This design was run with modified .lib files in place of the original ASAP7 PDK's. Gate delays, capacitances and power were changed (see the excerpt below), so these are not the results of the original ASAP7. The PDK's .lef, .gds and wire RC files are unchanged.

[src/rtl/inst_queue_s.sv]
// ---------------------------------------------------------------------------
// inst_queue_s
//
// Queue and issuer for 12-bit device instructions. It sits directly upstream
// of the two-register bank. Upstream writes instructions over a valid/ready
// handshake. Buffered entries are replayed in strict FIFO order as a
// registered out_inst / out_inst_en strobe stream.
//
// Issue timing:
//   - A programmable number of idle cycles (Gap) follows every issue.
//   - The stall input blocks issue in any cycle it is high.
//
// Opcode screening: the opcode is in bits [11:8]. An opcode above MaxCode at
// the head of the queue is never issued. It moves the block into a sticky
// Error state and flushes the queue. Only reset leaves the Error state.
//
// Parameters:
//   Depth    queue entries (power of two, >= 2)
//   Gap      idle cycles forced after each issue (0..255)
//   MaxCode  highest legal opcode in bits [11:8]
//
// Ports:
//   clock        single clock, all logic on its rising edge
//   reset        synchronous, active-low reset
//   in_inst      instruction from upstream
//   in_valid     in_inst is valid this cycle
//   in_ready     queue can accept (Ready state and not full)
//   stall        no issue while high
//   out_inst     instruction to the bank (registered)
//   out_inst_en  one-cycle issue strobe (registered)
//   error        high while in the Error state
//   occupancy    registered entry count; present only with
//                INSTQUEUES_OCCUPANCY_EN defined
//
// Optional feature macro: INSTQUEUES_OCCUPANCY_EN
// ---------------------------------------------------------------------------
module inst_queue_s #(
  parameter int Depth   = 4,
  parameter int Gap     = 0,
  parameter int MaxCode = 3
) (
  input  logic                  clock,
  input  logic                  reset,
  input  logic [11:0]           in_inst,
  input  logic                  in_valid,
  output logic                  in_ready,
  input  logic                  stall,
  output logic [11:0]           out_inst,
  output logic                  out_inst_en,
  output logic                  error
`ifdef INSTQUEUES_OCCUPANCY_EN
  ,
  output logic [$clog2(Depth):0] occupancy
`endif
);

  localparam int              PtrW    = $clog2(Depth);
  localparam logic [PtrW:0]   Full    = (PtrW+1)'(Depth);
  localparam logic [PtrW-1:0] PtrOne  = PtrW'(1);
  localparam logic [PtrW:0]   CntOne  = (PtrW+1)'(1);
  localparam logic [7:0]      GapLoad = 8'(Gap);
  // Opcodes are 4 bits wide, so any MaxCode of 15 or more makes every opcode legal.
  localparam logic [3:0]      CodeMax = (MaxCode >= 15) ? 4'hF : 4'(MaxCode);

  typedef enum logic [1:0] {
    ST_RESET,
    ST_READY,
    ST_ERROR
  } state_t;

  state_t          state;
  state_t          state_next;

  logic [11:0]     mem [Depth];
  logic [PtrW-1:0] head;
  logic [PtrW-1:0] tail;
  logic [PtrW:0]   count;
  logic [7:0]      gap_cnt;

  logic [11:0]     head_inst;
  logic            push;
  logic            issue;
  logic            pop;
  logic            flush;

  // The full test uses the count from before the edge. A full queue therefore
  // refuses a push even in a cycle where it also pops.
  assign in_ready  = (state == ST_READY) && (count != Full);
  assign error     = (state == ST_ERROR);
  assign push      = in_valid && in_ready;
  assign head_inst = mem[head];

  // The issue slot opens only in Ready, with data present, no stall and the
  // gap expired. A legal head is popped. An illegal head flushes the queue.
  assign issue = (state == ST_READY) && (count != '0) && !stall && (gap_cnt == 8'd0);
  assign pop   = issue && (head_inst[11:8] <= CodeMax);
  assign flush = issue && !pop;

`ifdef INSTQUEUES_OCCUPANCY_EN
  // count is held at zero in Reset and Error, so it can be exported directly.
  assign occupancy = count;
`endif

  // State register
  always_ff @(posedge clock) begin
    if (!reset) begin
      state <= ST_RESET;
    end else begin
      state <= state_next;
    end
  end

  // Next-state logic
  always_comb begin
    state_next = state;
    case (state)
      ST_RESET: state_next = ST_READY;
      ST_READY: if (flush) state_next = ST_ERROR;
      ST_ERROR: state_next = ST_ERROR;
      default:  state_next = ST_RESET;
    endcase
  end

  // Entry storage has no reset. The pointers and count decide what is valid.
  always_ff @(posedge clock) begin
    if (push) begin
      mem[tail] <= in_inst;
    end
  end

  // Pointer and count bookkeeping.
  // A flush discards everything, including a push accepted at the same edge.
  // The Error state keeps the queue empty.
  always_ff @(posedge clock) begin
    if (!reset) begin
      head  <= '0;
      tail  <= '0;
      count <= '0;
    end else if (flush) begin
      head  <= '0;
      tail  <= '0;
      count <= '0;
    end else begin
      if (push) tail <= tail + PtrOne;
      if (pop)  head <= head + PtrOne;
      case ({push, pop})
        2'b10:   count <= count + CntOne;
        2'b01:   count <= count - CntOne;
        default: count <= count;
      endcase
    end
  end

  // The gap counter reloads on every issue. It otherwise counts down freely,
  // whether or not the queue is stalled or empty. A pop can only happen when
  // the counter is already zero, so reload and count-down never collide.
  always_ff @(posedge clock) begin
    if (!reset) begin
      gap_cnt <= 8'd0;
    end else if (pop) begin
      gap_cnt <= GapLoad;
    end else if (gap_cnt != 8'd0) begin
      gap_cnt <= gap_cnt - 8'd1;
    end
  end

  // Registered outputs to the bank.
  // - out_inst holds its last value between issues.
  // - out_inst is cleared when the Error state is entered and stays zero
  //   there, because nothing issues again until reset.
  always_ff @(posedge clock) begin
    if (!reset) begin
      out_inst    <= 12'h000;
      out_inst_en <= 1'b0;
    end else begin
      out_inst_en <= pop;
      if (pop) begin
        out_inst <= head_inst;
      end else if (flush) begin
        out_inst <= 12'h000;
      end
    end
  end

endmodule

[config.mk]
export PLATFORM = asap7
export DESIGN_NAME = inst_queue_s
export DESIGN_NICKNAME = d
export VERILOG_FILES = /design/src/rtl/inst_queue_s.sv
export SDC_FILE = /design/constraint.sdc
export NUM_CORES = 1
export LEC_CHECK = 0
export ABC_AREA = 1
export BUFFER_PORTS_ARGS = -buffer_cell BUFx2_ASAP7_75t_R
export CAP_MARGIN = 40
export CORE_UTILIZATION = 41
export CORNER = WC
export DETAILED_ROUTE_END_ITERATION = 10
export PLACE_DENSITY = 0.67
export SLEW_MARGIN = 0
export SYNTH_ARGS = -nofsm -noshare
export SYNTH_HDL_FRONTEND = slang
export SYNTH_SLANG_ARGS = --single-unit
export WC_NLDM_LIB_FILES = /design/modified/asap7sc7p5t_AO_RVT_SS_nldm_211120.lib /design/modified/asap7sc7p5t_INVBUF_RVT_SS_nldm_220122.lib /design/modified/asap7sc7p5t_OA_RVT_SS_nldm_211120.lib /design/modified/asap7sc7p5t_SIMPLE_RVT_SS_nldm_211120.lib /design/modified/asap7sc7p5t_SEQ_RVT_SS_nldm_220123.lib
[constraint.sdc]
# times in ps, capacitances in fF
create_clock -name clock -period 630 [get_ports clock]
set_input_delay 63 -clock clock [delete_from_list [all_inputs] [get_ports clock]]
set_output_delay 63 -clock clock [all_outputs]
set_load 2 [all_outputs]
[asap7_excerpts/config.mk]
# Some lines of asap7/config.mk
# A value set with ?= is a default, which the design's own settings replace.
export DONT_USE_CELLS          = *x1p*_ASAP7* *xp*_ASAP7*
export DONT_USE_CELLS          += SDF* ICG*
export IO_PLACER_H             ?= M4
export IO_PLACER_V             ?= M5
export PLACE_DENSITY ?= 0.60
export MIN_ROUTING_LAYER       ?= M2
export MIN_CLK_ROUTING_LAYER   ?= M4
export MAX_ROUTING_LAYER       ?= M7
[asap7_excerpts/tech.lef]
# Some lines of asap7/lef/asap7_tech_1x_201209.lef
LAYER M2
  TYPE ROUTING ;
  DIRECTION HORIZONTAL ;
  WIDTH 0.018 ;
  PITCH 0.045 0.036 ;
END M2
LAYER M3
  TYPE ROUTING ;
  DIRECTION VERTICAL ;
  PITCH 0.036 ;
  WIDTH 0.018 ;
END M3
LAYER M4
  TYPE ROUTING ;
  DIRECTION HORIZONTAL ;
  PITCH 0.048 ;
  WIDTH 0.024 ;
END M4
LAYER M5
  TYPE ROUTING ;
  DIRECTION VERTICAL ;
  PITCH 0.048 ;
  WIDTH 0.024 ;
END M5
LAYER M6
  TYPE ROUTING ;
  DIRECTION HORIZONTAL ;
  PITCH 0.064 ;
  WIDTH 0.032 ;
END M6
LAYER M7
  TYPE ROUTING ;
  DIRECTION VERTICAL ;
  PITCH 0.064 ;
  WIDTH 0.032 ;
  TYPE ROUTING ;
  DIRECTION VERTICAL ;
END M7
# Some lines of asap7/lef/asap7sc7p5t_28_R_1x_220121a.lef
SITE asap7sc7p5t
  CLASS CORE ;
  SIZE 0.054 BY 0.270 ;
END asap7sc7p5t
[asap7_excerpts/setRC.tcl]
# Some lines of asap7/setRC.tcl
# Resistance in kohm and capacitance in fF, per um of wire. Final timing uses extracted values instead.
set_layer_rc -layer M2 -resistance 4.62311E-02 -capacitance 1.84542E-01
set_layer_rc -layer M3 -resistance 3.63251E-02 -capacitance 1.53955E-01
set_layer_rc -layer M4 -resistance 2.03083E-02 -capacitance 1.89434E-01
set_layer_rc -layer M5 -resistance 1.93005E-02 -capacitance 1.71593E-01
set_layer_rc -layer M6 -resistance 1.18619E-02 -capacitance 1.76146E-01
set_layer_rc -layer M7 -resistance 1.25311E-02 -capacitance 1.47030E-01
set_wire_rc -signal -resistance 3.23151E-02 -capacitance 1.73323E-01
set_wire_rc -clock -resistance 5.13971E-02 -capacitance 1.44549E-01
[asap7_excerpts/modified/cells.lib]
/* modified .lib (not the original values) */
/* Excerpt of the modified library that the flow read. It holds, for a selection of cell families,
   the type with the most instances after synthesis of run 1. It also covers part of the worst setup
   path after synthesis of run 1. Some of that path's arcs have their delay table, with only the
   index points near the path's slews and loads. Where several tables fit an arc's edges, the
   slowest sets its delay; tables that set no delay on this path are left out. The other tables are
   samples, cut to their first index points. Units and nominal conditions, the same in each file,
   are given once. Everything else is left out. */
/* /design/modified/asap7sc7p5t_AO_RVT_SS_nldm_211120.lib (modified) */
library (asap7sc7p5t_AO_RVT_SS_nldm_211120) {
  delay_model : table_lookup;
  capacitive_load_unit (1,ff);
  leakage_power_unit : "1pW";
  time_unit : "1ps";
  voltage_unit : "1V";
  nom_voltage : 0.63;
  lu_table_template (delay_template_7x7_x1) {
    variable_1 : input_net_transition;
    variable_2 : total_output_net_capacitance;
  }
  cell (AO21x1_ASAP7_75t_R) {
    area : 0.08748;
    leakage_power () {
      value : 909.475;
    }
    pin (Y) {
      direction : output;
      function : "(A1 * A2) + (B)";
    }
    pin (A1) {
      direction : input;
      capacitance : 0.560812;
      rise_capacitance : 0.560812;
      fall_capacitance : 0.552695;
    }
    pin (A2) {
      direction : input;
      capacitance : 0.575795;
      rise_capacitance : 0.575535;
      fall_capacitance : 0.575795;
    }
    pin (B) {
      direction : input;
      capacitance : 0.576764;
      rise_capacitance : 0.572622;
      fall_capacitance : 0.576764;
    }
  }
  cell (AOI21x1_ASAP7_75t_R) {
    area : 0.11664;
    pin (Y) {
      direction : output;
      function : "(!A1 * !B) + (!A2 * !B)";
      timing () {
        related_pin : "B";
        timing_sense : negative_unate;
        timing_type : combinational;
        when : "(A1 * !A2)";
        cell_rise (delay_template_7x7_x1) {
          index_1 ("10, 20, 40");
          index_2 ("0.72, 1.44");
          values ( \
            "20.6067, 26.5486", \
            "24.349, 30.2376", \
            "30.7436, 37.9464" \
          );
        }
      }
    }
    pin (A1) {
      direction : input;
      capacitance : 1.1221;
      rise_capacitance : 1.11268;
      fall_capacitance : 1.1221;
    }
    pin (A2) {
      direction : input;
      capacitance : 0.965034;
      rise_capacitance : 0.965034;
      fall_capacitance : 0.962582;
    }
    pin (B) {
      direction : input;
      capacitance : 1.16232;
      rise_capacitance : 1.16232;
      fall_capacitance : 1.16002;
    }
  }
}
/* /design/modified/asap7sc7p5t_INVBUF_RVT_SS_nldm_220122.lib (modified) */
library (asap7sc7p5t_INVBUF_RVT_SS_nldm_211120) {
  lu_table_template (delay_template_7x7_x1) {
    variable_1 : input_net_transition;
    variable_2 : total_output_net_capacitance;
  }
  cell (BUFx2_ASAP7_75t_R) {
    area : 0.0729;
    leakage_power () {
      value : 867.514;
    }
    pin (Y) {
      direction : output;
      function : "A";
      timing () {
        related_pin : "A";
        timing_sense : positive_unate;
        timing_type : combinational;
        cell_rise (delay_template_7x7_x1) {
          index_1 ("5, 10, 20");
          index_2 ("1.44, 2.88, 5.76");
          values ( \
            "19.2816, 23.4668, 31.0987", \
            "20.7803, 24.9842, 32.5376", \
            "23.6186, 27.7846, 35.4235" \
          );
        }
      }
    }
    pin (A) {
      direction : input;
      capacitance : 0.400135;
      rise_capacitance : 0.400135;
      fall_capacitance : 0.400036;
    }
  }
  cell (INVx1_ASAP7_75t_R) {
    area : 0.04374;
    leakage_power () {
      value : 339.436;
    }
    pin (Y) {
      direction : output;
      function : "!A";
      timing () {
        related_pin : "A";
        timing_sense : negative_unate;
        timing_type : combinational;
        cell_rise (delay_template_7x7_x1) {
          index_1 ("5, 10, 20");
          index_2 ("0.72, 1.44");
          values ( \
            "13.7117, 20.1802", \
            "16.1536, 22.6666", \
            "20.9898, 27.6397" \
          );
        }
      }
    }
    pin (A) {
      direction : input;
      capacitance : 0.555615;
      rise_capacitance : 0.555615;
      fall_capacitance : 0.554988;
    }
  }
}
/* /design/modified/asap7sc7p5t_OA_RVT_SS_nldm_211120.lib (modified) */
library (asap7sc7p5t_OA_RVT_SS_nldm_211120) {
  lu_table_template (delay_template_7x7_x1) {
    variable_1 : input_net_transition;
    variable_2 : total_output_net_capacitance;
  }
  power_lut_template (power_template_7x7_x1) {
    variable_1 : input_transition_time;
    variable_2 : total_output_net_capacitance;
  }
  cell (OA21x2_ASAP7_75t_R) {
    area : 0.10206;
    leakage_power () {
      value : 1497.41;
    }
    pin (Y) {
      direction : output;
      function : "(A1 * B) + (A2 * B)";
      internal_power () {
        related_pin : "B";
        when : "(!A1 * A2)";
        rise_power (power_template_7x7_x1) {
          index_1 ("5, 10");
          index_2 ("1.44, 2.88");
          values ( \
            "0.136277, 0.142264", \
            "0.134371, 0.140146" \
          );
        }
      }
    }
    pin (A1) {
      direction : input;
      capacitance : 0.430924;
      rise_capacitance : 0.426998;
      fall_capacitance : 0.430924;
    }
    pin (A2) {
      direction : input;
      capacitance : 0.456056;
      rise_capacitance : 0.456056;
      fall_capacitance : 0.455402;
    }
    pin (B) {
      direction : input;
      capacitance : 0.446551;
      rise_capacitance : 0.446551;
      fall_capacitance : 0.441459;
    }
  }
  cell (OAI21x1_ASAP7_75t_R) {
    area : 0.11664;
    pin (Y) {
      direction : output;
      function : "(!A1 * !A2) + (!B)";
      timing () {
        related_pin : "B";
        timing_sense : negative_unate;
        timing_type : combinational;
        when : "(!A1 * A2)";
        cell_fall (delay_template_7x7_x1) {
          index_1 ("40, 80");
          index_2 ("0.72, 1.44, 2.88");
          values ( \
            "21.6652, 26.1087, 33.5764", \
            "28.4428, 34.6237, 44.5866" \
          );
        }
      }
    }
    pin (A1) {
      direction : input;
      capacitance : 0.863722;
      rise_capacitance : 0.863722;
      fall_capacitance : 0.855523;
    }
    pin (A2) {
      direction : input;
      capacitance : 0.734468;
      rise_capacitance : 0.734468;
      fall_capacitance : 0.732899;
    }
    pin (B) {
      direction : input;
      capacitance : 0.98075;
      rise_capacitance : 0.979978;
      fall_capacitance : 0.98075;
    }
  }
}
/* /design/modified/asap7sc7p5t_SIMPLE_RVT_SS_nldm_211120.lib (modified) */
library (asap7sc7p5t_SIMPLE_RVT_SS_nldm_211120) {
  lu_table_template (delay_template_7x7_x1) {
    variable_1 : input_net_transition;
    variable_2 : total_output_net_capacitance;
  }
  power_lut_template (power_template_7x7_x1) {
    variable_1 : input_transition_time;
    variable_2 : total_output_net_capacitance;
  }
  cell (AND2x2_ASAP7_75t_R) {
    area : 0.08748;
    leakage_power () {
      value : 1129.23;
    }
    pin (Y) {
      direction : output;
      function : "(A * B)";
      timing () {
        related_pin : "A";
        timing_sense : positive_unate;
        timing_type : combinational;
        cell_rise (delay_template_7x7_x1) {
          index_1 ("5, 10, 20");
          index_2 ("1.44, 2.88, 5.76");
          values ( \
            "32.0147, 38.434, 49.7403", \
            "33.628, 40.0441, 51.3584", \
            "36.5918, 42.9879, 54.2986" \
          );
        }
      }
    }
    pin (A) {
      direction : input;
      capacitance : 0.402746;
      rise_capacitance : 0.402746;
      fall_capacitance : 0.393439;
    }
    pin (B) {
      direction : input;
      capacitance : 0.441349;
      rise_capacitance : 0.440899;
      fall_capacitance : 0.441349;
    }
  }
  cell (NAND2x1_ASAP7_75t_R) {
    area : 0.08748;
    leakage_power () {
      value : 622.139;
    }
    pin (Y) {
      direction : output;
      function : "(!A) + (!B)";
      internal_power () {
        related_pin : "B";
        rise_power (power_template_7x7_x1) {
          index_1 ("5, 10");
          index_2 ("0.72, 1.44");
          values ( \
            "0.181156, 0.186822", \
            "0.173716, 0.180811" \
          );
        }
      }
    }
    pin (A) {
      direction : input;
      capacitance : 0.860156;
      rise_capacitance : 0.860156;
      fall_capacitance : 0.829951;
    }
    pin (B) {
      direction : input;
      capacitance : 0.859733;
      rise_capacitance : 0.859647;
      fall_capacitance : 0.859733;
    }
  }
  cell (NAND2x2_ASAP7_75t_R) {
    area : 0.1458;
    pin (Y) {
      direction : output;
      function : "(!A) + (!B)";
      timing () {
        related_pin : "A";
        timing_sense : negative_unate;
        timing_type : combinational;
        cell_rise (delay_template_7x7_x1) {
          index_1 ("20, 40, 80, 160");
          index_2 ("1.44, 2.88");
          values ( \
            "28.6232, 35.4196", \
            "38.2132, 46.0497", \
            "51.3412, 62.1311", \
            "69.839, 84.5364" \
          );
        }
      }
    }
    pin (A) {
      direction : input;
      capacitance : 1.66583;
      rise_capacitance : 1.66583;
      fall_capacitance : 1.60921;
    }
    pin (B) {
      direction : input;
      capacitance : 1.77718;
      rise_capacitance : 1.77718;
      fall_capacitance : 1.77504;
    }
  }
  cell (NOR2x1_ASAP7_75t_R) {
    area : 0.08748;
    leakage_power () {
      value : 473.385;
    }
    pin (Y) {
      direction : output;
      function : "(!A * !B)";
    }
    pin (A) {
      direction : input;
      capacitance : 0.78037;
      rise_capacitance : 0.757866;
      fall_capacitance : 0.78037;
    }
    pin (B) {
      direction : input;
      capacitance : 0.793193;
      rise_capacitance : 0.793193;
      fall_capacitance : 0.791763;
    }
  }
  cell (NOR2x2_ASAP7_75t_R) {
    area : 0.1458;
    pin (Y) {
      direction : output;
      function : "(!A * !B)";
      timing () {
        related_pin : "B";
        timing_sense : negative_unate;
        timing_type : combinational;
        cell_rise (delay_template_7x7_x1) {
          index_1 ("20, 40, 80");
          index_2 ("2.88, 5.76, 11.52");
          values ( \
            "30.9316, 44.3786, 70.9525", \
            "38.9906, 53.4887, 80.1661", \
            "49.2234, 68.6979, 98.5447" \
          );
        }
      }
    }
    pin (A) {
      direction : input;
      capacitance : 1.50241;
      rise_capacitance : 1.45959;
      fall_capacitance : 1.50241;
    }
    pin (B) {
      direction : input;
      capacitance : 1.59959;
      rise_capacitance : 1.59959;
      fall_capacitance : 1.5975;
    }
  }
  cell (OR2x2_ASAP7_75t_R) {
    area : 0.08748;
    pin (Y) {
      direction : output;
      function : "(A) + (B)";
      timing () {
        related_pin : "A";
        timing_sense : positive_unate;
        timing_type : combinational;
        cell_rise (delay_template_7x7_x1) {
          index_1 ("20, 40, 80");
          index_2 ("2.88, 5.76, 11.52");
          values ( \
            "34.0482, 42.9343, 60.1053", \
            "40.5708, 49.4423, 66.5183", \
            "50.9488, 59.8835, 76.9734" \
          );
        }
      }
    }
    pin (A) {
      direction : input;
      capacitance : 0.506146;
      rise_capacitance : 0.497168;
      fall_capacitance : 0.506146;
    }
    pin (B) {
      direction : input;
      capacitance : 0.520898;
      rise_capacitance : 0.520898;
      fall_capacitance : 0.519822;
    }
  }
  cell (OR3x1_ASAP7_75t_R) {
    area : 0.08748;
    leakage_power () {
      value : 865.253;
    }
    pin (Y) {
      direction : output;
      function : "(A) + (B) + (C)";
    }
    pin (A) {
      direction : input;
      capacitance : 0.587622;
      rise_capacitance : 0.587622;
      fall_capacitance : 0.58683;
    }
    pin (B) {
      direction : input;
      capacitance : 0.546666;
      rise_capacitance : 0.539611;
      fall_capacitance : 0.546666;
    }
    pin (C) {
      direction : input;
      capacitance : 0.547224;
      rise_capacitance : 0.537664;
      fall_capacitance : 0.547224;
    }
  }
  cell (TIELOx1_ASAP7_75t_R) {
    area : 0.04374;
    leakage_power () {
      value : 1.01891;
    }
    pin (L) {
      direction : output;
      function : "0";
    }
  }
  cell (XNOR2x2_ASAP7_75t_R) {
    area : 0.16038;
    leakage_power () {
      value : 1246.38;
    }
    pin (Y) {
      direction : output;
      function : "(A * B) + (!A * !B)";
      timing () {
        related_pin : "A";
        timing_sense : positive_unate;
        timing_type : combinational;
        when : "B";
        cell_rise (delay_template_7x7_x1) {
          index_1 ("5, 10, 20");
          index_2 ("1.44, 2.88");
          values ( \
            "26.4252, 31.302", \
            "27.5219, 32.4004", \
            "29.6833, 34.5529" \
          );
        }
      }
    }
    pin (A) {
      direction : input;
      capacitance : 0.739797;
      rise_capacitance : 0.739129;
      fall_capacitance : 0.739797;
    }
    pin (B) {
      direction : input;
      capacitance : 0.704209;
      rise_capacitance : 0.704209;
      fall_capacitance : 0.634391;
    }
  }
}
/* /design/modified/asap7sc7p5t_SEQ_RVT_SS_nldm_220123.lib (modified) */
library (asap7sc7p5t_SEQ_RVT_SS_nldm_220123) {
  lu_table_template (delay_template_7x7) {
    variable_1 : input_net_transition;
    variable_2 : total_output_net_capacitance;
  }
  power_lut_template (passive_power_template_7x1) {
    variable_1 : input_transition_time;
  }
  cell (DFFHQNx1_ASAP7_75t_R) {
    area : 0.2916;
    leakage_power () {
      value : 1070.4;
    }
    pin (QN) {
      direction : output;
      function : "IQN";
      timing () {
        related_pin : "CLK";
        timing_sense : non_unate;
        timing_type : rising_edge;
        cell_fall (delay_template_7x7) {
          index_1 ("5, 10");
          index_2 ("0.72, 1.44, 2.88, 5.76");
          values ( \
            "62.049, 69.5263, 81.2965, 98.4321", \
            "63.6806, 71.1541, 82.936, 100.076" \
          );
        }
      }
    }
    pin (CLK) {
      direction : input;
      capacitance : 0.388575;
      rise_capacitance : 0.388513;
      fall_capacitance : 0.388575;
      internal_power () {
        when : "(!D * !QN)";
        fall_power (passive_power_template_7x1) {
          index_1 ("5, 10, 20");
          values ( \
            "0.482893, 0.480643, 0.476259" \
          );
        }
      }
    }
    pin (D) {
      direction : input;
      capacitance : 0.456512;
      rise_capacitance : 0.456512;
      fall_capacitance : 0.451232;
    }
    ff (IQN,IQNN) {
      clocked_on : "CLK";
      next_state : "!D";
    }
  }
}
Results with the modified .lib:
# [After elaboration in Yosys (flattened, before gate mapping)]
# Memories as Yosys holds them, arrays and structs flattened. A register that Yosys moved wholly into a read port is not among the register bits.
# Index checks and enable logic that the tools add are counted.
[word_totals] in_bits=16 reg_bits=30 memories=1 ramBits=48 word_cells=47 output_inout_bits=15
[mem_list] memory="mem" depth=4 word_bits=12 read_ports=1 rd_ports_with_merged_regs=1 write_ports=1 line="74" text="logic [11:0] mem [Depth];"
[classes] n_addsub=5 bitwise_logic=1 eq_ne=6 order_cmp=1 mux=9 reduce_logical=17
[op_table] op="$mux W12" n=2
[op_table] op="$logic_not A8 Y1" n=1
[op_table] op="$reduce_bool A8 Y1" n=1
[op_table] op="$sub A8 B1 Y8 const B" n=1
[op_table] op="$logic_and A1 B1 Y1" n=7
[op_table] op="$mux W2" n=3
[op_table] op="$pmux W2 S3" n=1
[op_table] op="$pmux W3 S2" n=1
[op_table] op="$add A2 B1 Y2 const B" n=2
[op_table] op="$eq A2 B1 Y1 const B" n=2
[op_table] op="$eq A2 B2 Y1 const B" n=2
[op_table] op="$le A4 B2 Y1 const B" n=1
[op_table] op="$reduce_bool A2 Y1" n=2
[op_table] op="$reduce_or A2 Y1" n=2
[op_table] op="$add A3 B1 Y3 const B" n=1
[op_table] op="$ne A3 B3 Y1 const B" n=1
[op_table] op="$reduce_bool A3 Y1" n=1
[op_table] op="$sub A3 B1 Y3 const B" n=1
[op_table] op="$logic_not A1 Y1" n=2
[op_table] op="$logic_not A2 Y1" n=1
[op_table] op="$mux W1" n=2
[op_table] op="$ne A2 B2 Y1 const B" n=1
[op_table] op="$not A1 Y1" n=1

# [Depth between registers and ports, before layout]
# Gate-level depths: netlist of run 1.
[logic_depth] ltp_word=9 ltp_mapped=11 mapped_depth_nobuf=10

# [Least setup slack after synthesis of run 1]
# No wires, ideal clock.
[synth_path] path_type="flip-flop to flip-flop" start="register gap_cnt[0]" end="register (tool-made name)" required_time_ps=603.2 stages_incl_launch_ff=9 t_arrival_ps=429.9 synth_period_minus_slack_ps=456.7 path_slack_ps=173.3 setup_ps=26.8 path_buffers=0 cell_sequence="DFFHQNx1 > NAND2x2 > OR2x2 > NOR2x2 > NAND2x2 > NOR2x2 > NOR2x2 > OAI21x1 > AOI21x1"
[synth_rtl] item="from (decl)" line="78" text="logic [7:0] gap_cnt;"
[synth_rtl] item="from (signal assigned)" line="161" text="gap_cnt <= GapLoad;"
[synth_rtl] item="from (signal assigned)" line="163" text="gap_cnt <= gap_cnt - 8'd1;"

# [Final worst setup path of run 1]
[layout_path] start="register count[0]" end="memory mem[3][9]"
[layout_via] elab_chain_len=5
[layout_rtl] item="from (decl)" line="77" text="logic [PtrW:0] count;"
[layout_rtl] item="from (signal assigned)" line="147" text="2'b10: count <= count + CntOne;"
[layout_rtl] item="from (signal assigned)" line="148" text="2'b01: count <= count - CntOne;"
[layout_rtl] item="from (signal assigned)" line="149" text="default: count <= count;"
[layout_rtl] item="$ne A3 B3 Y1" line="88" text="assign in_ready = (state == ST_READY) && (count != Full);"
[layout_rtl] item="$logic_and A1 B1 Y1" line="88"
[layout_rtl] item="$logic_and A1 B1 Y1" line="90" text="assign push = in_valid && in_ready;"
[layout_rtl] item="$mux W1" line="126" text="if (push) begin"
[layout_rtl] item="$mux W1 (not written as such)" line="127" text="mem[tail] <= in_inst;"
[layout_rtl] item="to (decl)" line="74"
# Every way passes these cells.

# [The excerpt's cells in the synthesized netlist of run 1]
[synth_cells_by_type] cell_type="DFFHQNx1" n=78 total_area_um2=22.745
[synth_cells_by_type] cell_type="NAND2x1" n=59 total_area_um2=5.161
[synth_cells_by_type] cell_type="OA21x2" n=49 total_area_um2=5.001
[synth_cells_by_type] cell_type="AO21x1" n=44 total_area_um2=3.849
[synth_cells_by_type] cell_type="INVx1" n=29 total_area_um2=1.268
[synth_cells_by_type] cell_type="OAI21x1" n=19 total_area_um2=2.216
[synth_cells_by_type] cell_type="OR3x1" n=17 total_area_um2=1.487
[synth_cells_by_type] cell_type="BUFx2" n=17 total_area_um2=1.239
[synth_cells_by_type] cell_type="AND2x2" n=14 total_area_um2=1.225
[synth_cells_by_type] cell_type="NOR2x1" n=9 total_area_um2=0.787
[synth_cells_by_type] cell_type="AOI21x1" n=6 total_area_um2=0.700
[synth_cells_by_type] cell_type="NAND2x2" n=3 total_area_um2=0.437
[synth_cells_by_type] cell_type="NOR2x2" n=3 total_area_um2=0.437
[synth_cells_by_type] cell_type="OR2x2" n=3 total_area_um2=0.262
[synth_cells_by_type] cell_type="XNOR2x2" n=2 total_area_um2=0.321
[synth_cells_by_type] cell_type="TIELOx1" n=1 total_area_um2=0.044
[synth_cells_by_type] cell_type="types not in the excerpt (10)" n=26 total_area_um2=2.566
[synth_cells_by_type] cell_type="total" n=379 total_area_um2=49.747

# [Worst setup path after synthesis of run 1, arc by arc]
# No wires, ideal clock.
[synth_path_start] path_type="flip-flop to flip-flop" launch_clock_arrival_ps=0.0
[synth_path_arcs] cell_type="DFFHQNx1" pins="CLK->QN" edges="rise->fall" in_slew_ps=0.0 fanout=3 load_fF=2.84 cell_delay_ps=79.3
[synth_path_arcs] cell_type="NAND2x2" pins="A->Y" edges="fall->rise" in_slew_ps=49.1 fanout=4 load_fF=2.34 cell_delay_ps=46.5
[synth_path_arcs] cell_type="OR2x2" pins="A->Y" edges="rise->rise" in_slew_ps=50.6 fanout=5 load_fF=4.50 cell_delay_ps=48.3
[synth_path_arcs] cell_type="NOR2x2" pins="A->Y" edges="rise->fall" in_slew_ps=35.2 fanout=3 load_fF=2.88 cell_delay_ps=38.2
[synth_path_arcs] cell_type="NAND2x2" pins="B->Y" edges="fall->rise" in_slew_ps=38.6 fanout=8 load_fF=6.36 cell_delay_ps=58.1
[synth_path_arcs] cell_type="NOR2x2" pins="B->Y" edges="rise->fall" in_slew_ps=85.4 fanout=2 load_fF=2.03 cell_delay_ps=45.8
[synth_path_arcs] cell_type="NOR2x2" pins="B->Y" edges="fall->rise" in_slew_ps=45.5 fanout=8 load_fF=5.20 cell_delay_ps=52.6
[synth_path_arcs] cell_type="OAI21x1" pins="B->Y" edges="rise->fall" in_slew_ps=72.0 fanout=1 load_fF=1.16 cell_delay_ps=30.6
[synth_path_arcs] cell_type="AOI21x1" pins="B->Y" edges="fall->rise" in_slew_ps=33.0 fanout=2 load_fF=0.91 cell_delay_ps=30.3
[synth_path_end] t_arrival_ps=429.9 required_time_ps=603.2 path_slack_ps=173.3

Results with the modified .lib:
==> results of run 1 <==
==> per-layer routing <==
| layer | track usage | wire length (um) | vias up |
|---|---|---|---|
| M1 | - | - | 1285 |
| M2 | 0.1403 | 336 | 1618 |
| M3 | 0.1114 | 350 | 98 |
| M4 | 0.02441 | 58 | 26 |
| M5 | 0.02076 | 20 | 0 |
| M6 | 0 | 0 | 0 |
| M7 | 0 | 0 | - |
==> per-stage QoR <==
stage / util / std cells / hold slack (ps) / setup WS (ps) / area (um2)
final: 0.4610 / 490 / 29.29 / 129.2 / 54.57
after global routing: 0.4610 / 490 / 24.58 / 94.08 / 54.57
after CTS: 0.4610 / 490 / 26.32 / 125.6 / 54.57
after detailed placement: 0.4488 / 474 / 84.93 / 128.4 / 53.13
after global placement: 0.4488 / 474 / 83.54 / 130.0 / 53.13
after floorplan: - / 380 / 69.59 / 173.3 / 49.79
==> flip-flops by register name, indices dropped and copies added (netlist names), named ones only <==
signal	count
out_inst_en	1
tail	2
head	2
out_inst	10
gap_cnt	8
state	2
mem	48
count	3
==> layout by cell type (no fill, tap or decap), types with 2 or more instances in the layout <==
master	n
OA21x2	49
NOR2x2	3
NOR2x1	9
AND2x2	14
AO21x1	44
BUFx4	9
OR2x2	3
XOR2x2	2
AND3x1	9
NAND2x1	59
TIELOx1	2
INVx2	6
BUFx3	8
INVx3	2
BUFx2	30
OAI21x1	19
OA211x2	2
OR3x1	17
DFFHQNx1	78
INVx1	29
AOI21x1	6
XNOR2x2	2
NAND2x2	3
==> logic make-up (layout without fill, tap and decap cells) <==
logic type / Yosys count / count (layout) / synth area share
buffers and inverters: 56 / 86 / 0.06712
XOR/XNOR: 4 / 4 / 0.01290
other: 1 / 2 / 0.0008792
flip-flops: 78 / 78 / 0.4572
AO/OA/AOI/OAI: 121 / 121 / 0.2441
AND/OR/NAND/NOR: 119 / 119 / 0.2178
==> power by group through the flow <==
stage                     Clock [mW]  Combinational [mW]  Sequential (mW)
final                         0.0721              0.0770            0.181
after detailed placement           0              0.0770            0.185
after CTS                     0.0737              0.0774            0.181
after global placement             0              0.0764            0.185
after floorplan                    0              0.0701            0.184
after global routing          0.0767              0.0812            0.182
==> final cells by class <==
class                           instances  area [um2]  share of cell area
Inverter                               34       1.604             0.02939
Multi-Input combinational cell        244       23.62              0.4328
Clock buffer                           12       1.181             0.02164
Tap cell                               80       2.333             0.04275
Tie cell                                2     0.08748            0.001603
Sequential cell                        78       22.74              0.4168
Clock inverter                          4      0.2624            0.004809
Timing Repair Buffer                   36       2.741             0.05023
==> worst max path at each step <==
stage,cells past startpoint,end,from,slack (ps)
2_1_floorplan,8,register,gap_cnt[0],173
3_3_place_gp,8,mem[3][8],count[0],130
3_5_place_dp,8,mem[3][9],count[1],128
4_1_cts,8,mem[3][9],count[1],126
5_1_grt,8,mem[3][9],count[1],94
6_report,8,mem[3][9],count[0],129
==> critical path, cell delays in order, from the launching register on <==
cell and delay [ps]:
DFFHQNx1 82, NAND2x2 53, OAI21x1 26, INVx2 22
AND2x4 42, INVx2 26, OR3x1 126, NAND2x1 60
OA21x2 44
==> impl_metrics.yaml, run 1 <==
status:
  outcome: "finished clean"
routing:
  wl_per_cell_um: 1.563
  wl_um: 766
  drc_errors: 0
  antenna_left: 0
  drt_first_pass_iters: 3
  viasPerCell: 6.178
  initialDrtViolationCount: 44
  vias: 3027
power:
  clockPowerShare: 0.219
  p_switching_mw: 0.07351
  leakage_nw: 329.1
  p_comb_frac: 0.234
  p_int_mw: 0.2559
  seqPwrFrac: 0.548
  swShare: 0.2229
  totalPowerFinal_mw: 0.3298
  p_per_area_mw_per_mm2: 6043
  peakVddDrop_mv: 2.165
floorplanning:
  core_area_um2: 118.4
  die_area_um2: 169.4
  rows: 40
  die_width_um: 13.02
  io_pins: 31
  initial_utilization: 0.4202
  die_h_um: 13.02
clock_network:
  root_buffer: "BUFx4"
  ctsHtreeMaxLevel: 3
  clk_path_buf_depth: 2
  postCtsSetupBuffers: 0
  insertion_delay_ps: 69
  clkTransAtPathRegs_ps: 25
  cts_hold_buf: 0
  numCtsBuffers: 9
  tritoncts: "done"
  cts.sinks: 78
  cts-resized-gates: 0
synth:
  ys_seq_area_frac: 0.4572
  ys.warnings.count: 1
  synthArstFlopShare: 0
  synth_area_um2: 49.75
  yosysTopAreaCell: "DFFHQNx1"
  yosysTopAreaCellShare: 0.4572
  yosys-top-cells-count: "78 x DFFHQNx1, 59 x NAND2x1, 49 x OA21x2"
  synth_seq_cells: 78
  yosysMostFrequentCell: "DFFHQNx1"
  synthCells: 379
  post_synth_num_cell_types: 26
  synthTopCellsByArea: "DFFHQNx1 46%, NAND2x1 10%, OA21x2 10%, AO21x1 7.7%, OAI21x1 4.5%"
  synth.avg_cell_area_um2: 0.1313
  ys.flop_type: "DFFHQNx1"
worst_setup_path:
  arrival_ps: 551
  reg2reg_depth: 8
  cp-end-kind: "register"
  r2r_end: "mem[3][9]"
  startpoint_type: "register"
  rr_startpoint: "count[0]"
  cp_max_fo: 23
  worst-setup-path-type: "register to register"
  rrSetupSlack_ps: 129
  cp_data_required_time_ps: 680
job:
  cap_violations: 0
final_layout:
  syn_to_final_growth_pct: 9.701
  drive_gt1_frac: 0.3317
  fillers: 631
  diodes: 0
  final_nets: 421
timing:
  rsz0062_at_grt: "false"
  max_slew_margin: 0.1795
  period_share: 0.7949
  hold_violations: 0
  finalCriticalPeriod_ps: 500.8
  tightest_slew_ps: 262.6
  fmax_mhz: 1997
  setup_viol: 0
  drv_slew: 0
  finalSetupTns_ps: 0
  finClkSkew_ps: 4.912
worst_hold_path:
  hold_path.startpoint: "reset"
  hold_class: "input pin to register"
  hold_depth: 2
  holdPathEnd: "state[1]"
global_route:
  grt_pass1_vias: 2875
  grt_pass1_wl_um: 1299
  grt_remaining_overflow: 0
  grt_max_degree: 25
  grt_usage: 0.06025
placed_design:
  dp_hpwl_um: 531.3
  io_buffers: 28
  finalWeightedCongestion: 0.5136
(Power assumes the default switching activity.)
==> run 2: changes to the inputs <==
==> constraint.sdc (replaced) <==
# times in ps, capacitances in fF
create_clock -name clock -period 485 [get_ports clock]
set_input_delay 48.5 -clock clock [delete_from_list [all_inputs] [get_ports clock]]
set_output_delay 48.5 -clock clock [all_outputs]
set_load 2 [all_outputs]
Results with the modified .lib:
==> impl_metrics.yaml, run 2 (synthesis gave the netlist of run 1 again) <==
status:
  outcome: "finished clean"
worst_setup_path:
  crit_chain: "NAND2x2, OR2x2, NOR2x2, NAND2x2, BUFx3, OR3x1, NAND2x1, XOR2x2, AND2x2"
  crit_buf_inv: 1
  cp_slowest_stage_delay_ps: 90
  cpMaxStageDelayCell: "DFFHQNx1"
  worst-setup-path-type: "register to register"
  cp-end-kind: "register"
  arrival_ps: 511
  cpMostUsedCell: "NAND2x2"
  critPathTopFamily: "simple AND/OR/NAND/NOR gates"
  cp_max_fo: 5
  startpoint_type: "register"
  cp_data_required_time_ps: 534
clock_network:
  clk_path_buf_depth: 2
  ctsHtreeMaxLevel: 3
  cts.sinks: 78
  cts-resized-gates: 0
  clkTransAtPathRegs_ps: 26
  numCtsBuffers: 9
  tritoncts: "done"
  root_buffer: "BUFx4"
  insertion_delay_ps: 68
power:
  leakage_nw: 339.7
  p_per_area_mw_per_mm2: 7869
  totalPowerFinal_mw: 0.4355
  peakVddDrop_mv: 2.654
final_layout:
  fillers: 631
  fin_util: 0.4675
  largestRegisters: "mem x48, out_inst x10, gap_cnt x8"
  final_nets: 428
  syn_to_final_growth_pct: 11.25
  largest_register_ffs: 48
  layoutNonFillerInstCount: 497
  layout_common_cells: "78 x DFFHQNx1, 59 x NAND2x1, 49 x OA21x2"
  diodes: 0
  drive_gt1_frac: 0.3429
  finish.instance_area_um2: 55.35
  largest-register: "mem"
  layout_commonest_cell: "DFFHQNx1"
routing:
  drc_errors: 0
  vias: 3033
  wl_per_cell_um: 1.533
  wl_um: 762
  initialDrtViolationCount: 48
  drt_first_pass_iters: 2
  viasPerCell: 6.103
  antenna_left: 0
timing:
  finalCriticalPeriod_ps: 461.6
  holdWs_ps: 16.54
  rsz0062_at_grt: "false"
  max_slew_margin: 0.6705
  finalSetupTns_ps: 0
  period_share: 0.9518
  fmax_mhz: 2166
  setup_viol: 0
  hold_violations: 0
  finalWorstSetupSlack_ps: 23.39
  tightest_slew_ps: 105.4
  finClkSkew_ps: 4.634
  drv_slew: 0
global_route:
  grt_pass1_vias: 3033
  grt_pass1_wl_um: 1310
  grt_remaining_overflow: 0
  grt_max_degree: 26
  grt_usage: 0.06015
worst_hold_path:
  hold_class: "input pin to register"
placed_design:
  place_inst: 477
  placedInstanceArea_um2: 53.45
  dp_hpwl_um: 528.4
  place_ws_ps: -4.033
  io_buffers: 28
  finalWeightedCongestion: 0.5181
floorplanning:
  rows: 40
  die_width_um: 13.02
  die_h_um: 13.02
  die_area_um2: 169.4
  core_area_um2: 118.4
  io_pins: 31
  initial_utilization: 0.4202
job:
  cap_violations: 0
run 2: cell count changes in the layout (fill, tap and decap cells not counted), sizes merged:
cell and change:
BUF +8, INV -1
run 2: layer usage:
layer	global-route usage	up-vias	wire length, um
M3	0.1149	99	349
M5	0.02422	0	27
M6	0	0	0
M2	0.1353	1612	335
M4	0.02130	23	49
M1	-	1299	-
M7	0	-	0
run 2: final cells by class:
type	count	area, um2	area share
multi-input cells	244	23.62	0.4268
flip-flops and latches	78	22.74	0.4110
repair buffers	43	3.412	0.06164
well taps	80	2.333	0.04215
inverters	34	1.604	0.02898
clock buffers	13	1.341	0.02424
clock inverters	3	0.2041	0.003688
tie cells	2	0.08748	0.001581
run 2: worst paths after layout:
path,from,end,slack (ps),depth (start not counted)
worst min register to register,head[1],register,84,1
worst min-delay path,reset,state[1],17,2
worst max-delay path,gap_cnt[0],count[0],23,9
worst max register to register,gap_cnt[0],count[0],23,9
run 2: repair_timing:
item                       CTS  global route
setup endpoints to repair    2             3
pin swaps                    1             1
hold buffers                 0             0
setup buffers                2             2
run 2: where the power goes:
part / internal [mW] / switching, mW / leakage [nW]
Clock: 0.0556 / 0.0442 / 11.2
Sequential: 0.216 / 0.0188 / 79.9
Combinational: 0.0673 / 0.0331 / 249
run 2: worst reg2reg max path, stage by stage, from the launching register on:
cell      delay [ps]
DFFHQNx1          90
NAND2x2           43
OR2x2             50
NOR2x2            40
NAND2x2           46
BUFx3             31
OR3x1             35
NAND2x1           35
XOR2x2            45
AND2x2            30
==> run 3: changes to the inputs <==
--- a/config.mk
+++ b/config.mk
@@ -11,7 +11,6 @@
 export CORE_UTILIZATION = 41
 export CORNER = WC
 export DETAILED_ROUTE_END_ITERATION = 10
-export PLACE_DENSITY = 0.67
 export SLEW_MARGIN = 0
 export SYNTH_ARGS = -nofsm -noshare
 export SYNTH_HDL_FRONTEND = slang
Results with the modified .lib:
==> impl_metrics.yaml, run 3 (synthesis gave the netlist of run 1 again) <==
status:
  outcome: "finished clean"
clock_network:
  ctsHtreeMaxLevel: 3
  cts-resized-gates: 0
  numCtsBuffers: 9
  cts.sinks: 78
  clkTransAtPathRegs_ps: 27
  clk_path_buf_depth: 2
  cts_hold_buf: 0
  root_buffer: "BUFx4"
  postCtsSetupBuffers: 0
  insertion_delay_ps: 68
  tritoncts: "done"
worst_setup_path:
  cp_data_required_time_ps: 536
  crit_chain: "NAND2x2, OR2x2, NOR2x2, NAND2x2, BUFx3, OR3x1, NAND2x1, XOR2x2, AND2x2"
  worst-setup-path-type: "register to register"
  reg2reg_depth: 9
  cp-end-kind: "register"
  cp_max_fo: 7
  r2r_end: "count[0]"
  cpMostUsedCell: "NAND2x2"
  rrSetupSlack_ps: 23
  startpoint_type: "register"
  cp_slowest_stage_delay_ps: 90
  rr_startpoint: "gap_cnt[0]"
  cpMaxStageDelayCell: "DFFHQNx1"
  arrival_ps: 513
final_layout:
  final_nets: 430
  syn_to_final_growth_pct: 11.37
  layout_commonest_cell: "DFFHQNx1"
  fillers: 643
  largest-register: "mem"
  diodes: 0
  drive_gt1_frac: 0.3461
  seq_area_um2: 22.74
  layout_common_cells: "78 x DFFHQNx1, 59 x NAND2x1, 49 x OA21x2"
  multi_input_area_um2: 23.62
  layoutNonFillerInstCount: 499
  largestRegisters: "mem x48, out_inst x10, gap_cnt x8"
  largest_register_ffs: 48
routing:
  initialDrtViolationCount: 28
  wl_per_cell_um: 1.597
  antenna_left: 0
  viasPerCell: 6.156
  wl_um: 797
  vias: 3072
  drt_first_pass_iters: 2
  drc_errors: 0
timing:
  finalCriticalPeriod_ps: 461.7
  fmax_mhz: 2166
  finClkSkew_ps: 4.847
  drv_slew: 0
  tightest_slew_ps: 109.1
  period_share: 0.9519
  setup_viol: 0
  hold_violations: 0
  max_slew_margin: 0.6590
  rsz0062_at_grt: "false"
  finalSetupTns_ps: 0
power:
  p_per_area_mw_per_mm2: 7729
  peakVddDrop_mv: 3.434
  leakage_nw: 340.8
floorplanning:
  rows: 40
  die_width_um: 13.02
  die_h_um: 13.02
  core_area_um2: 118.4
  initial_utilization: 0.4202
  die_area_um2: 169.4
  io_pins: 31
worst_hold_path:
  hold_depth: 2
  hold_path.startpoint: "reset"
  hold_class: "input pin to register"
  holdPathEnd: "state[1]"
job:
  cap_violations: 0
placed_design:
  io_buffers: 28
  place_inst: 480
  dp_hpwl_um: 549.6
  finalWeightedCongestion: 0.5207
global_route:
  grt_max_degree: 26
  grt_remaining_overflow: 0
  grt_usage: 0.06170
  grt_pass1_vias: 2869
  grt_pass1_wl_um: 1325
-- run 3: cell types whose count changed in the layout (fill, tap and decap cells not counted) --
cell	before	now
BUFx3	14	16
INVx4	0	2
INVx2	5	6
BUFx4f	3	0
-- run 3: cell type report --
type,count,area share
Tie cell,2,0.001579
Multi-Input combinational cell,244,0.4263
Clock buffer,10,0.01789
Sequential cell,78,0.4105
Inverter,34,0.02895
Clock inverter,6,0.007895
Tap cell,80,0.04211
Timing Repair Buffer,45,0.06474
-- run 3: report_power, final --
part	internal [mW]	total [mW]	switching, mW
Combinational	0.0679	0.102	0.0334
Sequential	0.216	0.235	0.0184
Clock	0.0455	0.0921	0.0465
-- run 3: worst max-delay path by stage --
| stage | slack, ps | cells after the start | from | endpoint |
|---|---|---|---|---|
| floorplan | 28 | 8 | gap_cnt[0] | register |
| global placement | 23 | 9 | gap_cnt[0] | count[0] |
| detailed placement | 14 | 9 | gap_cnt[0] | count[0] |
| CTS | 14 | 9 | gap_cnt[0] | count[0] |
| global route | 0.5 | 9 | gap_cnt[0] | count[0] |
| finish | 23 | 9 | gap_cnt[0] | count[0] |
-- run 3: stage by stage --
step,power (mW),worst slack [ps],area [um2],hold slack [ps],utilization
2_1_floorplan,0.3296,28.26,49.79,55.09,-
3_3_place_gp,0.3415,23.29,53.71,83.02,0.4537
3_5_place_dp,0.3421,13.63,53.71,84.82,0.4537
4_1_cts,0.4310,13.88,55.14,13.60,0.4658
5_1_grt,0.4427,0.4856,55.40,12.25,0.4680
6_report,0.4282,23.32,55.40,14.65,0.4680
-- run 3: worst max-delay path: cells and delay by family, from the launching register on --
kind                   cells  cell delay (ps)
XOR/XNOR                   1               45
buffers and inverters      1               36
flip-flops                 1               90
AND/OR/NAND/NOR            7              273
-- run 3: routing by layer --
| layer | track usage | wire length [um] | vias up |
|---|---|---|---|
| M1 | - | - | 1303 |
| M2 | 0.1570 | 379 | 1630 |
| M3 | 0.1047 | 332 | 113 |
| M4 | 0.01938 | 59 | 26 |
| M5 | 0.02472 | 26 | 0 |
| M6 | 0 | 0 | 0 |
| M7 | 0 | 0 | - |
